$ cat src/rtl/npc_pkg.sv
// npc_pkg: shared definitions for the next-PC prediction unit.
//   - resolve-kind encodings presented by the ID stage
//   - 2-bit saturating counter states used by the BTB
//   - default reset and exception-entry addresses
package npc_pkg;

   localparam logic [1:0] KIND_COND = 2'b00;   // conditional branch
   localparam logic [1:0] KIND_JMP  = 2'b01;   // direct jump (J/JAL)
   localparam logic [1:0] KIND_IND  = 2'b10;   // indirect (JR/BGEZALR)

   localparam logic [1:0] CTR_SNT = 2'b00;     // strongly not-taken
   localparam logic [1:0] CTR_WNT = 2'b01;     // weakly not-taken
   localparam logic [1:0] CTR_WT  = 2'b10;     // weakly taken
   localparam logic [1:0] CTR_ST  = 2'b11;     // strongly taken

   localparam logic [31:0] RESET_PC_DEF   = 32'h0000_3000;
   localparam logic [31:0] EXC_VECTOR_DEF = 32'h0000_4180;

endpackage

$ cat src/rtl/npc_btb.sv
// npc_btb: direct-mapped branch target buffer with 2-bit saturating counters.
//   Lookup is combinational on lookup_pc; updates land on the rising edge, so
//   a same-index read in the update cycle still sees the old contents.
// Ports:
//   clk, rst_n              clock, async active-low reset (valid=0, ctr=WNT)
//   lookup_pc               IF fetch address
//   pred_taken, pred_target prediction for lookup_pc
//   upd_en                  resolved control transfer to train on
//   upd_pc, upd_taken,
//   upd_target              resolved address, outcome and target
module npc_btb
   import npc_pkg::*;
#(
   parameter int ADDR_W    = 32,
   parameter int BTB_DEPTH = 16
) (
   input  logic              clk,
   input  logic              rst_n,
   input  logic [ADDR_W-1:0] lookup_pc,
   output logic              pred_taken,
   output logic [ADDR_W-1:0] pred_target,
   input  logic              upd_en,
   input  logic [ADDR_W-1:0] upd_pc,
   input  logic              upd_taken,
   input  logic [ADDR_W-1:0] upd_target
);

   localparam int IDX_W = $clog2(BTB_DEPTH);
   localparam int TAG_W = ADDR_W - IDX_W - 2;

   logic [BTB_DEPTH-1:0] valid_q;
   logic [1:0]           ctr_q    [BTB_DEPTH];
   logic [TAG_W-1:0]     tag_q    [BTB_DEPTH];
   logic [ADDR_W-1:0]    target_q [BTB_DEPTH];

   logic [IDX_W-1:0] rd_idx;
   logic [IDX_W-1:0] wr_idx;
   logic [TAG_W-1:0] rd_tag;
   logic [TAG_W-1:0] wr_tag;
   logic             rd_hit;
   logic             wr_hit;

   // Instructions are word aligned; the byte offset never selects anything.
   logic [3:0] unused_pc_lsb;
   assign unused_pc_lsb = {lookup_pc[1:0], upd_pc[1:0]};

   assign rd_idx = lookup_pc[IDX_W+1:2];
   assign rd_tag = lookup_pc[ADDR_W-1:IDX_W+2];
   assign wr_idx = upd_pc[IDX_W+1:2];
   assign wr_tag = upd_pc[ADDR_W-1:IDX_W+2];

   assign rd_hit      = valid_q[rd_idx] && (tag_q[rd_idx] == rd_tag);
   assign wr_hit      = valid_q[wr_idx] && (tag_q[wr_idx] == wr_tag);
   assign pred_taken  = rd_hit && ctr_q[rd_idx][1];
   assign pred_target = target_q[rd_idx];

   always_ff @(posedge clk or negedge rst_n) begin
      if (!rst_n) begin
         valid_q <= '0;
         for (int i = 0; i < BTB_DEPTH; i++) begin
            ctr_q[i]    <= CTR_WNT;
            tag_q[i]    <= '0;
            target_q[i] <= '0;
         end
      end else if (upd_en) begin
         if (wr_hit) begin
            if (upd_taken) begin
               if (ctr_q[wr_idx] != CTR_ST) ctr_q[wr_idx] <= ctr_q[wr_idx] + 2'd1;
               target_q[wr_idx] <= upd_target;
            end else if (ctr_q[wr_idx] != CTR_SNT) begin
               ctr_q[wr_idx] <= ctr_q[wr_idx] - 2'd1;
            end
         end else if (upd_taken) begin
            // Not-taken misses are not allocated: they would predict
            // fall-through anyway and only evict useful entries.
            valid_q[wr_idx]  <= 1'b1;
            tag_q[wr_idx]    <= wr_tag;
            target_q[wr_idx] <= upd_target;
            ctr_q[wr_idx]    <= CTR_WT;
         end
      end
   end

endmodule

$ cat src/rtl/npc_predict_unit.sv
// npc_predict_unit: fetch PC register, IF-stage branch prediction and
// ID-stage resolution with redirect on misprediction, exception and ERET.
// Build option:
//   NPC_BTB_PREDICT_EN  defined   -> BTB-based dynamic prediction
//                       undefined -> static not-taken, no BTB storage
// Ports:
//   clk, rst_n            clock, async active-low reset
//   stall_i               hold PC and ID prediction record
//   pc_o, pc_plus4_o      fetch PC and fetch PC + 4
//   pred_taken_o          prediction for pc_o
//   resolve_*_i           control transfer resolved in ID this cycle
//   flush_o               kill the IF instruction (same cycle as cause)
//   exc_i, eret_i, epc_i  exception entry / return and return address
module npc_predict_unit
   import npc_pkg::*;
#(
   parameter int                ADDR_W     = 32,
   parameter logic [ADDR_W-1:0] RESET_PC   = ADDR_W'(RESET_PC_DEF),
   parameter logic [ADDR_W-1:0] EXC_VECTOR = ADDR_W'(EXC_VECTOR_DEF),
   parameter int                BTB_DEPTH  = 16
) (
   input  logic              clk,
   input  logic              rst_n,
   input  logic              stall_i,
   output logic [ADDR_W-1:0] pc_o,
   output logic [ADDR_W-1:0] pc_plus4_o,
   output logic              pred_taken_o,
   input  logic              resolve_valid_i,
   input  logic [ADDR_W-1:0] resolve_pc_i,
   input  logic [1:0]        resolve_kind_i,
   input  logic              resolve_taken_i,
   input  logic [ADDR_W-1:0] resolve_target_i,
   output logic              flush_o,
   input  logic              exc_i,
   input  logic              eret_i,
   input  logic [ADDR_W-1:0] epc_i
);

   logic [ADDR_W-1:0] pc_q;
   logic [ADDR_W-1:0] pc_next;
   logic [ADDR_W-1:0] pc_plus4;
   logic [ADDR_W-1:0] correct_pc;
   logic [ADDR_W-1:0] pred_target;
   logic [ADDR_W-1:0] pred_target_d;
   logic              pred_taken;
   logic              pred_taken_d;
   logic              mispredict;
   logic              redirect;

   // The outcome and target fully determine the redirect; kind is informational.
   logic [1:0] unused_kind;
   assign unused_kind = resolve_kind_i;

`ifdef NPC_BTB_PREDICT_EN
   npc_btb #(
      .ADDR_W    (ADDR_W),
      .BTB_DEPTH (BTB_DEPTH)
   ) u_btb (
      .clk         (clk),
      .rst_n       (rst_n),
      .lookup_pc   (pc_q),
      .pred_taken  (pred_taken),
      .pred_target (pred_target),
      .upd_en      (resolve_valid_i & ~exc_i),
      .upd_pc      (resolve_pc_i),
      .upd_taken   (resolve_taken_i),
      .upd_target  (resolve_target_i)
   );
`else
   assign pred_taken  = 1'b0;
   assign pred_target = '0;
`endif

   assign pc_plus4   = pc_q + ADDR_W'(4);
   assign correct_pc = resolve_taken_i ? resolve_target_i : resolve_pc_i + ADDR_W'(4);

   assign mispredict = resolve_valid_i &
                       ((resolve_taken_i != pred_taken_d) |
                        (resolve_taken_i & (resolve_target_i != pred_target_d)));
   assign redirect   = exc_i | eret_i | mispredict;

   always_comb begin
      pc_next = pc_plus4;
      if (exc_i)           pc_next = EXC_VECTOR;
      else if (eret_i)     pc_next = epc_i;
      else if (mispredict) pc_next = correct_pc;
      else if (stall_i)    pc_next = pc_q;
      else if (pred_taken) pc_next = pred_target;
   end

   always_ff @(posedge clk or negedge rst_n) begin
      if (!rst_n) begin
         pc_q          <= RESET_PC;
         pred_taken_d  <= 1'b0;
         pred_target_d <= '0;
      end else begin
         pc_q <= pc_next;
         // The instruction killed by a redirect never reaches ID, so its
         // prediction must not be compared against the next resolve.
         if (redirect) begin
            pred_taken_d  <= 1'b0;
            pred_target_d <= '0;
         end else if (!stall_i) begin
            pred_taken_d  <= pred_taken;
            pred_target_d <= pred_target;
         end
      end
   end

   assign pc_o         = pc_q;
   assign pc_plus4_o   = pc_plus4;
   assign pred_taken_o = pred_taken;
   assign flush_o      = redirect;

endmodule

$ cat config.mk
export PLATFORM = asap7
export DESIGN_NAME = npc_predict_unit
export DESIGN_NICKNAME = d
export VERILOG_FILES = /design/src/rtl/npc_pkg.sv /design/src/rtl/npc_btb.sv /design/src/rtl/npc_predict_unit.sv
export SDC_FILE = /design/constraint.sdc
export NUM_CORES = 1
export LEC_CHECK = 0
export BUFFER_PORTS_ARGS = -buffer_cell BUFx2_ASAP7_75t_R
export CORE_MARGIN = 1.5
export CORE_UTILIZATION = 35
export CORNER = BC
export CTS_BUF_LIST = BUFx8_ASAP7_75t_R BUFx16f_ASAP7_75t_R
export CTS_CLUSTER_SIZE = 30
export DETAILED_ROUTE_END_ITERATION = 6
export PLACE_DENSITY = 0.73
export SYNTH_ARGS = -nofsm -noshare
export SYNTH_HDL_FRONTEND = slang
export SYNTH_SLANG_ARGS = --single-unit
$ cat constraint.sdc
# times in ps, capacitances in fF
create_clock -name clk -period 290 [get_ports clk]
set_clock_uncertainty 5 [all_clocks]
set_input_delay 43.5 -clock clk [delete_from_list [all_inputs] [get_ports clk]]
set_output_delay 43.5 -clock clk [all_outputs]
set_load 1 [all_outputs]
Word level (Yosys, flattened, before mapping)

Cells that the tools add are included.

Bitwise operators: 5
Multiply operators: 0
Div/mod/pow operators: 0
$add $sub $neg: 2
$lt $le $gt $ge: 0
Muxes and demuxes: 9
Equality and inequality tests: 4
Reductions and logical operators: 0
Shift operators: 0

Operators with widths:

| operator                                       | number |
|---|---|
| 2-to-1 mux 32 bit                              | 7 |
| adder 32 x 3 -> 32 bit (second input constant) | 2 |
| != test 32 bit                                 | 1 |
| != test 4 x 1 -> 1 bit (second input constant) | 1 |
| bitwise OR 1 bit                               | 3 |
| AND 1 bit                                      | 2 |
| 2-to-1 mux 1 bit                               | 2 |
| != test 2 x 1 -> 1 bit (second input constant) | 1 |
| != test 1 bit                                  | 1 |

Latch bits: 0
Output and inout bits: 66
Memory bits (read-only): 0
Bits in registers: 65
RAM bits: 0
Memories kept: 0
Input bits: 105
Logic and storage cells: 23

Logic depth before layout (Yosys ltp)

Gate-level depths: netlist (run 1).

Depth after elaboration: 7
Mapped depth: 8

Least setup slack after synthesis (run 1)

Ideal clock, no wire load.

Path kind: reg2out
Start point: reg pc_q[2], in the netlist pc_o[2]
End point: out pc_plus4_o[30]
Arrival time: 212.0 ps
Path buffers: 2
Setup slack: 29.5 ps
Required time: 241.5 ps
Cell stages (with the launch flop): 8
Cell sequence: DFFASRHQNx1 OR4x1 BUFx6f OR4x1 BUFx4f NOR2x1 AO21x1 AND2x2

Longest elaborated chain between the ends: 1

RTL lines:

| element                  | RTL line               | RTL |
|---|---|---|
| start: declaration       | npc_predict_unit.sv:39 | `logic [ADDR_W-1:0] pc_q;` |
| start signal: assignment | npc_predict_unit.sv:97 | `pc_q <= pc_next;` |
| adder 32 x 3 -> 32 bit   | npc_predict_unit.sv:74 | `assign pc_plus4 = pc_q + ADDR_W'(4);` |
| end: declaration         | npc_predict_unit.sv:26 | `output logic [ADDR_W-1:0] pc_plus4_o,` |

No other way between the ends.

Worst setup path in the final report (run 1)

Start point: reg pc_q[19], in the netlist pc_o[19]
End point: out pc_plus4_o[31]

The elaborated chain is that of the path after synthesis.

==> impl_metrics.json, run 1 <==
{
  "status": "completed",
  "root_buffer": "BUFx8",
  "cts_tree": "built",
  "die_w_um": 14.0,
  "via_per_inst": 7.16,
  "hold_violations": 0,
  "cap_violations": 0,
  "cp_max_fo": 6,
  "htreeDepth": 2,
  "wl_um": 1410,
  "finalCritPeriodShare_pct": 98.0,
  "ys_seq_elements": 32,
  "leakage_nw": 31.1,
  "finalSetupTns_ps": 0,
  "grt_pass1_wl_um": 2080,
  "required_ps": 242,
  "vias": 4224,
  "setup.worst_path.end_class": "primary output",
  "coreArea_um2": 118,
  "power.density_nw_per_um2": 9220,
  "drc": 0,
  "io-pin-count": 171,
  "clock.fmax_mhz": 3520,
  "synth.distinct_cells": 38,
  "yosys_warnings": 1,
  "rows": 40,
  "crit_arrival_ps": 236,
  "initial_core_util_pct": 35.7,
  "maxSlewViolCount": 0,
  "port_buffers": 135,
  "cts_max_path_buffers": 2,
  "fin_area_um2": 57.2,
  "synth_area_um2": 42.1,
  "insertion_delay_ps": 36,
  "fill_cells": 667,
  "largest_reg_flops": 32,
  "post_dp_cell_area_um2": 55.1,
  "cts_made_buffers": 5,
  "die_area_um2": 195,
  "start_kind": "register",
  "drive_gt1_share_pct": 50.6,
  "cts_sinks": 32,
  "syn_inst": 338,
  "tightest_slew_ps": 114,
  "slew_headroom_pct": 64.3,
  "wire_per_inst_um": 2.38,
  "rsz0062_at_grt": "false",
  "die_h_um": 14.0,
  "dp_hpwl_um": 1100,
  "diodes": 0,
  "clk_pin_slew_ps": 11,
  "crit_type": "register to primary output",
  "ys_seq_area_share_pct": 28.8,
  "antenna_left": 0,
  "initialDrtViolationCount": 82,
  "grt_overflow": 0,
  "layout.nets": 615,
  "hp-class": "primary input to register",
  "dr.pass1.iters": 4,
  "grt_pass1_vias": 3960,
  "post-synth-top-area-fraction_pct": 28.8,
  "synth_commonest_cells": "38 x AO21x1, 38 x INVx1, 32 x DFFASRHQNx1, 22 x BUFx2, 22 x OR3x1",
  "grt_usage_pct": 8.40,
  "yosys-top-cells-area": "DFFASRHQNx1 29%, AO21x1 7.9%, OA211x2 5.0%, OA21x2 4.6%, OR3x1 4.6%",
  "period_needed_ps": 284,
  "setup_viol": 0,
  "gp_congestion": 0.569,
  "vdd_drop_max_mv": 3.61,
  "async_reset_ff_share_pct": 100,
  "synth_top_flop_cell": "DFFASRHQNx1",
  "syn_to_final_growth_pct": 36.0,
  "yosysTopAreaCell": "DFFASRHQNx1",
  "grt_max_degree": 33,
  "syn_avg_cell_area_um2": 0.124
}
## cells by family (layout without fill, tap and decap cells)
kind of cell,Yosys count,after routing,share of synthesized area (%)
flip-flops,32,32,28.8
AND/OR/NAND/NOR,99,99,21.8
buffers and inverters,63,204,8.59
AO/OA/AOI/OAI,127,127,34.8
other,2,33,0.208
XOR/XNOR,15,15,5.79
## placed cells by master (no fill, tap or decap), types with 2 or more instances in the layout
cell         netlist  layout
BUFx8              0       7
BUFx2             22     135
OR3x1             22      21
AOI21x1            6       6
AO31x2             3       3
AO222x2            2       2
OR2x2             14      14
INVx1             38      38
XNOR2x1            2       2
XNOR2x2           12      12
DFFASRHQNx1       32      32
OA21x2            19      19
AO21x1            38      38
NAND2x1            5       5
NOR2x1            11      10
OR4x1             15      13
AND2x2            13      13
OR3x2              1       2
TIEHIx1            1      32
OA31x2             2       2
OR4x2              0       2
AO22x1             5       5
AO32x1             7       7
OA211x2           18      18
AO221x1            6       6
NOR3x1             3       3
OR5x1              2       2
OAI21x1           14      14
BUFx3              1      21
BUFx6f             1       2
AND3x1            13      13
OAI22x1            2       2
## metal layers
layer  vias to the layer above  wire, um  part of all wire [%]  GRT usage, %
M5                           0        77                   5.5          2.89
M4                          85       200                    14          4.13
M1                        1526         -                     -             -
M3                         380       633                    45          16.0
M7                           -         0                     0             0
M6                           0         0                     0             0
M2                        2233       493                    35          18.2
## final timing paths
path / cells after the start / endpoint / from / slack, ps
setup / recovery: 5 / pc_plus4_o[31] / pc_o[19] / 6
hold / removal: 3 / pc_o[15] / epc_i[15] / 18
setup reg to reg: 6 / pc_o[14] / pc_o[10] / 63
hold reg to reg: 2 / pc_o[15] / pc_o[15] / 49
max in group asynchronous: 1 / pc_o[12] / rst_n / 210
min in group asynchronous: 1 / pc_o[4] / rst_n / 20
## power breakdown
part,switching [mW],leakage [nW],internal (mW)
Combinational,0.0973,26.5,0.113
Sequential,0.0135,3.52,0.136
Clock,0.0598,1.07,0.109
Total,0.171,31.1,0.357
## worst max-delay path, stage by stage, from the launching register on
cell	delay, ps
DFFASRHQNx1	57
OR5x1	43
OR3x1	22
OR4x1	38
XNOR2x2	26
BUFx2	13
## through the flow
stage	cells	setup WS (ps)	total power, mW	hold slack (ps)	util [%]
final	590	5.71	0.528	17.5	48.6
after floorplan	369	29.5	0.279	12.7	-
after global placement	574	27.3	0.354	48.1	46.8
after detailed placement	574	26.7	0.356	48.1	46.8
after global routing	590	0.865	0.545	18.0	48.6
after CTS	587	0.910	0.527	17.6	48.3
## what timing repair did
item,4_1_cts,5_1_grt
pin swaps,0,1
setup endpoints to repair,6,6
hold buffers,0,0
resized for setup,2,3
hold endpoints to repair,0,0
setup buffers,6,3
## layout make-up
cell class                 count  area (um2)  share of cell area (%)
tap                           80        2.33                    4.08
clock buffer                   7        1.22                    2.14
sequential                    32        12.1                    21.2
timing repair buffer         159        12.1                    21.1
multi-input combinational    241        26.3                    46.0
tie                           33        1.44                    2.52
inverter                      38        1.66                    2.90
No activity file was read; power rests on OpenSTA's default activity.
==> run 2, diff against run 1 <==
Settings changed: ABC_AREA set to 1, CORE_MARGIN 1.5 to 2, PLACE_DENSITY 0.73 to 0.72.
==> run 2 against run 1 <==
Compared with the run above:
- largest power group unchanged
- synthesized cell count rose by 21%
- non-clock buffer count down 14
- critical path depth grew 3
- core utilization shrank 1.6 points
- clock-buffer cell count is 2 lower
- critical path type unchanged
- cell count is 11% higher
- worst setup slack improved by 1.6 ps
- combinational power hardly changed
==> impl_metrics.json, run 2 <==
{
  "htreeDepth": 2,
  "crit_arrival_ps": 234,
  "syn_avg_cell_area_um2": 0.118,
  "period_needed_ps": 283,
  "die_h_um": 15.7,
  "via_per_inst": 6.36,
  "post_dp_cell_area_um2": 60.8,
  "coreArea_um2": 132,
  "wire_per_inst_um": 2.23,
  "rr_endpoint": "pc_o[11]",
  "cts_max_path_buffers": 2,
  "power.density_nw_per_um2": 8300,
  "synth_area_um2": 48.3,
  "antenna_left": 0,
  "hp-class": "primary input to register",
  "syn_to_final_growth_pct": 28.5,
  "vias": 4177,
  "initialDrtViolationCount": 37,
  "ys_seq_area_share_pct": 25.1,
  "post-synth-top-area-fraction_pct": 25.1,
  "async_reset_ff_share_pct": 100,
  "ys_seq_elements": 32,
  "cts_sinks": 32,
  "grt_max_degree": 39,
  "final_cell_mix": "135 x BUFx2, 60 x NOR2x1, 49 x NAND2x1",
  "dr.pass1.iters": 4,
  "cts_tree": "built",
  "yosys_warnings": 1,
  "wl_um": 1470,
  "setup_viol": 0,
  "reg2reg_depth": 8,
  "root_buffer": "BUFx8",
  "maxSlewViolCount": 0,
  "leakage_nw": 31.2,
  "slew_headroom_pct": 64.5,
  "holdWs_ps": 16.4,
  "totalPowerFinal_uw": 516,
  "tightest_slew_ps": 114,
  "synth_commonest_cells": "60 x NOR2x1, 49 x NAND2x1, 43 x INVx1, 35 x OAI21x1, 32 x DFFASRHQNx1",
  "diodes": 0,
  "layout.nets": 677,
  "seqCellArea_um2": 12.1,
  "setup.worst_path.end_class": "primary output",
  "drc": 0,
  "post-place-cells": 646,
  "clk_pin_slew_ps": 12,
  "gp_congestion": 0.573,
  "start_kind": "register",
  "layout_commonest_cell": "BUFx2",
  "cts.repair.resized": 0,
  "reg2reg_from": "pc_o[9]",
  "regToRegSetupSlack_ps": 68,
  "vdd_drop_max_mv": 2.45,
  "setup_ws_ps": 7.27,
  "final_cells": 657,
  "grt_pass1_vias": 4069,
  "yosysTopAreaCell": "DFFASRHQNx1",
  "required_ps": 242,
  "whs_endpoint": "pc_o[16]",
  "dp_hpwl_um": 1210,
  "yosysMostFrequentCell": "NOR2x1",
  "cp_max_fo": 9,
  "rsz0062_at_grt": "false",
  "crit_type": "register to primary output",
  "synth_top_flop_cell": "DFFASRHQNx1",
  "grt_usage_pct": 7.03,
  "status": "completed",
  "min_from": "epc_i[16]",
  "insertion_delay_ps": 36,
  "finalCritPeriodShare_pct": 97.5,
  "port_buffers": 135,
  "post-route-util_pct": 46.9,
  "yosys-top-cells-area": "DFFASRHQNx1 25%, NOR2x1 11%, NAND2x1 8.9%, OAI21x1 8.5%, AOI21x1 6.5%",
  "drive_gt1_share_pct": 40.8,
  "cap_violations": 0,
  "finalSetupTns_ps": 0,
  "hold_violations": 0,
  "pre_cts_ws_ps": 41.0,
  "io-pin-count": 171,
  "grt_overflow": 0,
  "syn_inst": 410,
  "largest_reg_flops": 32,
  "clock.fmax_mhz": 3540,
  "multi_input_area_um2": 32.2,
  "initial_core_util_pct": 36.5,
  "die_w_um": 15.7,
  "synth.distinct_cells": 33,
  "die_area_um2": 248,
  "cts_made_buffers": 5,
  "holdPathStages": 3,
  "fin_area_um2": 62.1,
  "rows": 42,
  "grt_pass1_wl_um": 2210,
  "fill_cells": 745
}
## run 2: cell types whose count changed after synthesis, sizes merged, moves of 7 or more
cell / previous run / this run
INV: 38 / 47
OAI21: 14 / 35
OR3: 23 / 0
AOI21: 6 / 27
AO21: 38 / 31
NOR2: 11 / 65
NAND2: 5 / 54
XNOR2: 14 / 1
AND2: 13 / 25
OA211: 18 / 1
XOR2: 1 / 15
OR4: 15 / 0
OR2: 14 / 3
## run 2: how the worst max path moves through the flow
stage / startpoint / end / cells after the start
after floorplan: pc_o[2] / pc_plus4_o[11] / 6
after global placement: pc_o[2] / pc_plus4_o[11] / 7
after detailed placement: pc_o[2] / pc_plus4_o[30] / 8
after CTS: pc_o[2] / pc_plus4_o[30] / 8
after global routing: pc_o[9] / pc_plus4_o[30] / 8
final: pc_o[9] / pc_plus4_o[30] / 8
## run 2: area by class of cell
cell class	instances	share of cell area, %
clock buffer	5	1.41
clock inverter	3	0.282
multi-input combinational	308	51.8
sequential	32	19.5
tie	33	2.33
inverter	47	3.41
tap	84	3.95
timing repair buffer	145	17.3
## run 2: layer usage
| metal | wire length (um) | track usage, % | part of all wire (%) |
|---|---|---|---|
| M2 | 529 | 14.5 | 36 |
| M3 | 687 | 14.0 | 47 |
| M4 | 168 | 3.60 | 11 |
| M5 | 80 | 2.06 | 5.5 |
| M6 | 0 | 0 | 0 |
| M7 | 0 | 0 | 0 |
## run 2: kinds of logic (layout without fill, tap and decap cells)
group | after synthesis | in the layout | share of synthesized area (%)
simple gates | 162 | 162 | 31.6
compound gates | 130 | 130 | 29.7
buf+inv | 68 | 200 | 8.09
flops | 32 | 32 | 25.1
xor+xnor | 16 | 16 | 5.34
other cells | 2 | 33 | 0.181
## run 2: repair_timing
action	CTS	global route
setup buffers	0	3
hold buffers	0	0
setup endpoints to repair	0	6
hold endpoints to repair	0	0
## run 2: power by group
group	total [mW]	internal, mW	switching, mW
Sequential	0.158	0.137	0.0210
Clock	0.146	0.0815	0.0640
Combinational	0.212	0.102	0.110
Total	0.516	0.321	0.195
## run 2: worst max-delay path, stage by stage, from the launching register on
cell and delay, ps:
DFFASRHQNx1 60, NOR2x1 23, NAND2x2 16, NOR2x2 21
NAND2x2 21, NOR2x2 12, AOI21x1 14, NOR2x2 10
BUFx2 15
==> run 3, diff against run 2 <==
Settings changed: CORE_ASPECT_RATIO set to 2.
==> run 3 against run 2 <==
Compared with the run above:
- hold slack got worse by 0.20 ps
- register-to-register slack about the same
- critical path depth unchanged
- final area increased by 1.7%
- core utilization increased by 0.54 points
- sequential cell count unchanged
==> impl_metrics.json, run 3 (synthesized netlist as in run 2, its figures left out) <==
{
  "diodes": 0,
  "finalSetupTns_ps": 0,
  "period_needed_ps": 282,
  "slew_headroom_pct": 57.0,
  "vdd_drop_max_mv": 2.83,
  "crit_type": "register to primary output",
  "root_buffer": "BUFx8",
  "holdWs_ps": 16.2,
  "die_area_um2": 254,
  "cts_max_path_buffers": 2,
  "vias": 4211,
  "wl_m3_um": 834,
  "grt_overflow": 0,
  "drc": 0,
  "initial_core_util_pct": 36.3,
  "layout_commonest_cell": "BUFx2",
  "wirelength_m2_um": 435,
  "cts_made_buffers": 5,
  "final_cell_mix": "135 x BUFx2, 60 x NOR2x1, 49 x NAND2x1",
  "dr.pass1.iters": 4,
  "p_comb_share_pct": 41.1,
  "initialDrtViolationCount": 45,
  "grt_max_degree": 39,
  "die_h_um": 20.6,
  "cts_tree": "built",
  "leakage_nw": 31.3,
  "grt_pass1_vias": 4156,
  "required_ps": 242,
  "power.share.clock_pct": 28.6,
  "internal_power_uw": 322,
  "insertion_delay_ps": 37,
  "gp_congestion": 0.619,
  "hp-class": "primary input to register",
  "clk_pin_slew_ps": 12,
  "seqPwrFrac_pct": 30.3,
  "rows": 60,
  "via_per_inst": 6.08,
  "whs_endpoint": "pc_o[9]",
  "regToRegSetupSlack_ps": 68,
  "die_w_um": 12.3,
  "pre_cts_ws_ps": 41.2,
  "layout.nets": 677,
  "setup_ws_ps": 7.89,
  "coreArea_um2": 133,
  "status": "completed",
  "io-pin-count": 171,
  "setup.worst_path.end_class": "primary output",
  "maxSlewViolCount": 0,
  "cts_sinks": 32,
  "clock.fmax_mhz": 3540,
  "rr_endpoint": "pc_o[14]",
  "htreeDepth": 2,
  "cts_hold_buf": 0,
  "drive_gt1_share_pct": 40.8,
  "rsz0062_at_grt": "false",
  "swShare_pct": 38.3,
  "reg2reg_depth": 6,
  "holdPathStages": 3,
  "setup_viol": 0,
  "p_switching_uw": 200,
  "cap_violations": 0,
  "wl_m4_um": 131,
  "finalCritPeriodShare_pct": 97.3,
  "grt_pass1_wl_um": 2290,
  "crit_arrival_ps": 234,
  "wire_per_inst_um": 2.25,
  "wl_um": 1560,
  "fill_cells": 763,
  "syn_to_final_growth_pct": 30.7,
  "hold_violations": 0,
  "start_kind": "register",
  "antenna_left": 0,
  "cp_max_fo": 9,
  "port_buffers": 135,
  "largest_reg_flops": 32,
  "tightest_slew_ps": 138,
  "reg2reg_from": "pc_o[11]",
  "grt_usage_pct": 7.31,
  "min_from": "epc_i[9]",
  "power.density_nw_per_um2": 8260,
  "dp_hpwl_um": 1290
}
==> run 3: cell counts in the layout (fill, tap and decap cells not counted) <==
Identical to the previous run, type by type.
==> run 3: worst max path at each step <==
stage | cells after the start | slack [ps] | startpoint | to
6_report | 8 | 8 | pc_o[6] | pc_plus4_o[30]
5_1_grt | 8 | 1 | pc_o[6] | pc_plus4_o[30]
4_1_cts | 8 | 1 | pc_o[2] | pc_plus4_o[30]
3_5_place_dp | 8 | 41 | pc_o[2] | pc_plus4_o[30]
3_3_place_gp | 8 | 43 | pc_o[2] | pc_plus4_o[30]
2_1_floorplan | 6 | 67 | pc_o[2] | pc_plus4_o[11]
==> run 3: cell type report <==
type	count	area, um2	area share (%)
flip-flops and latches	32	12.1	19.2
well taps	120	3.50	5.54
tie cells	33	1.44	2.29
clock buffers	5	0.875	1.39
multi-input cells	308	32.2	51.0
repair buffers	145	10.7	17.0
inverters	47	2.11	3.35
clock inverters	3	0.175	0.277
==> run 3: critical path, stage by stage (launching register included) <==
cell	delay, ps
DFFASRHQNx1	56
NOR2x1	24
NAND2x2	18
NOR2x2	22
NAND2x2	21
NOR2x2	12
AOI21x1	14
NOR2x2	11
BUFx2	16
==> run 3: routing by layer <==
layer | track usage (%) | vias up | share of wire (%)
M7 | 0 | - | 0
M6 | 0.0734 | 0 | 0
M5 | 4.61 | 2 | 10
M4 | 2.72 | 119 | 8.4
M3 | 16.5 | 249 | 54
M2 | 11.5 | 2231 | 28
M1 | - | 1610 | -
==> run 3: repair_timing <==
action | CTS | global route
setup buffers | 0 | 5
resized for setup | 0 | 0
endpoints found under the hold margin | 0 | 0
setup endpoints to repair | 0 | 5
==> run 3: power groups by stage <==
stage,Clock (mW),Combinational [mW],Sequential [mW]
after floorplan,0,0.140,0.158
after global placement,0,0.209,0.162
after detailed placement,0,0.211,0.162
after CTS,0.150,0.211,0.159
after global routing,0.153,0.225,0.159
final,0.149,0.214,0.158
==> run 3: per-stage QoR <==
stage	util (%)	instance area, um2	power (mW)	instances
global route	47.5	63.1	0.537	693
global placement	46.4	61.6	0.371	680
floorplan	-	49.7	0.298	441
detailed placement	46.4	61.6	0.373	680
CTS	47.1	62.7	0.520	688
finish	47.5	63.1	0.521	693
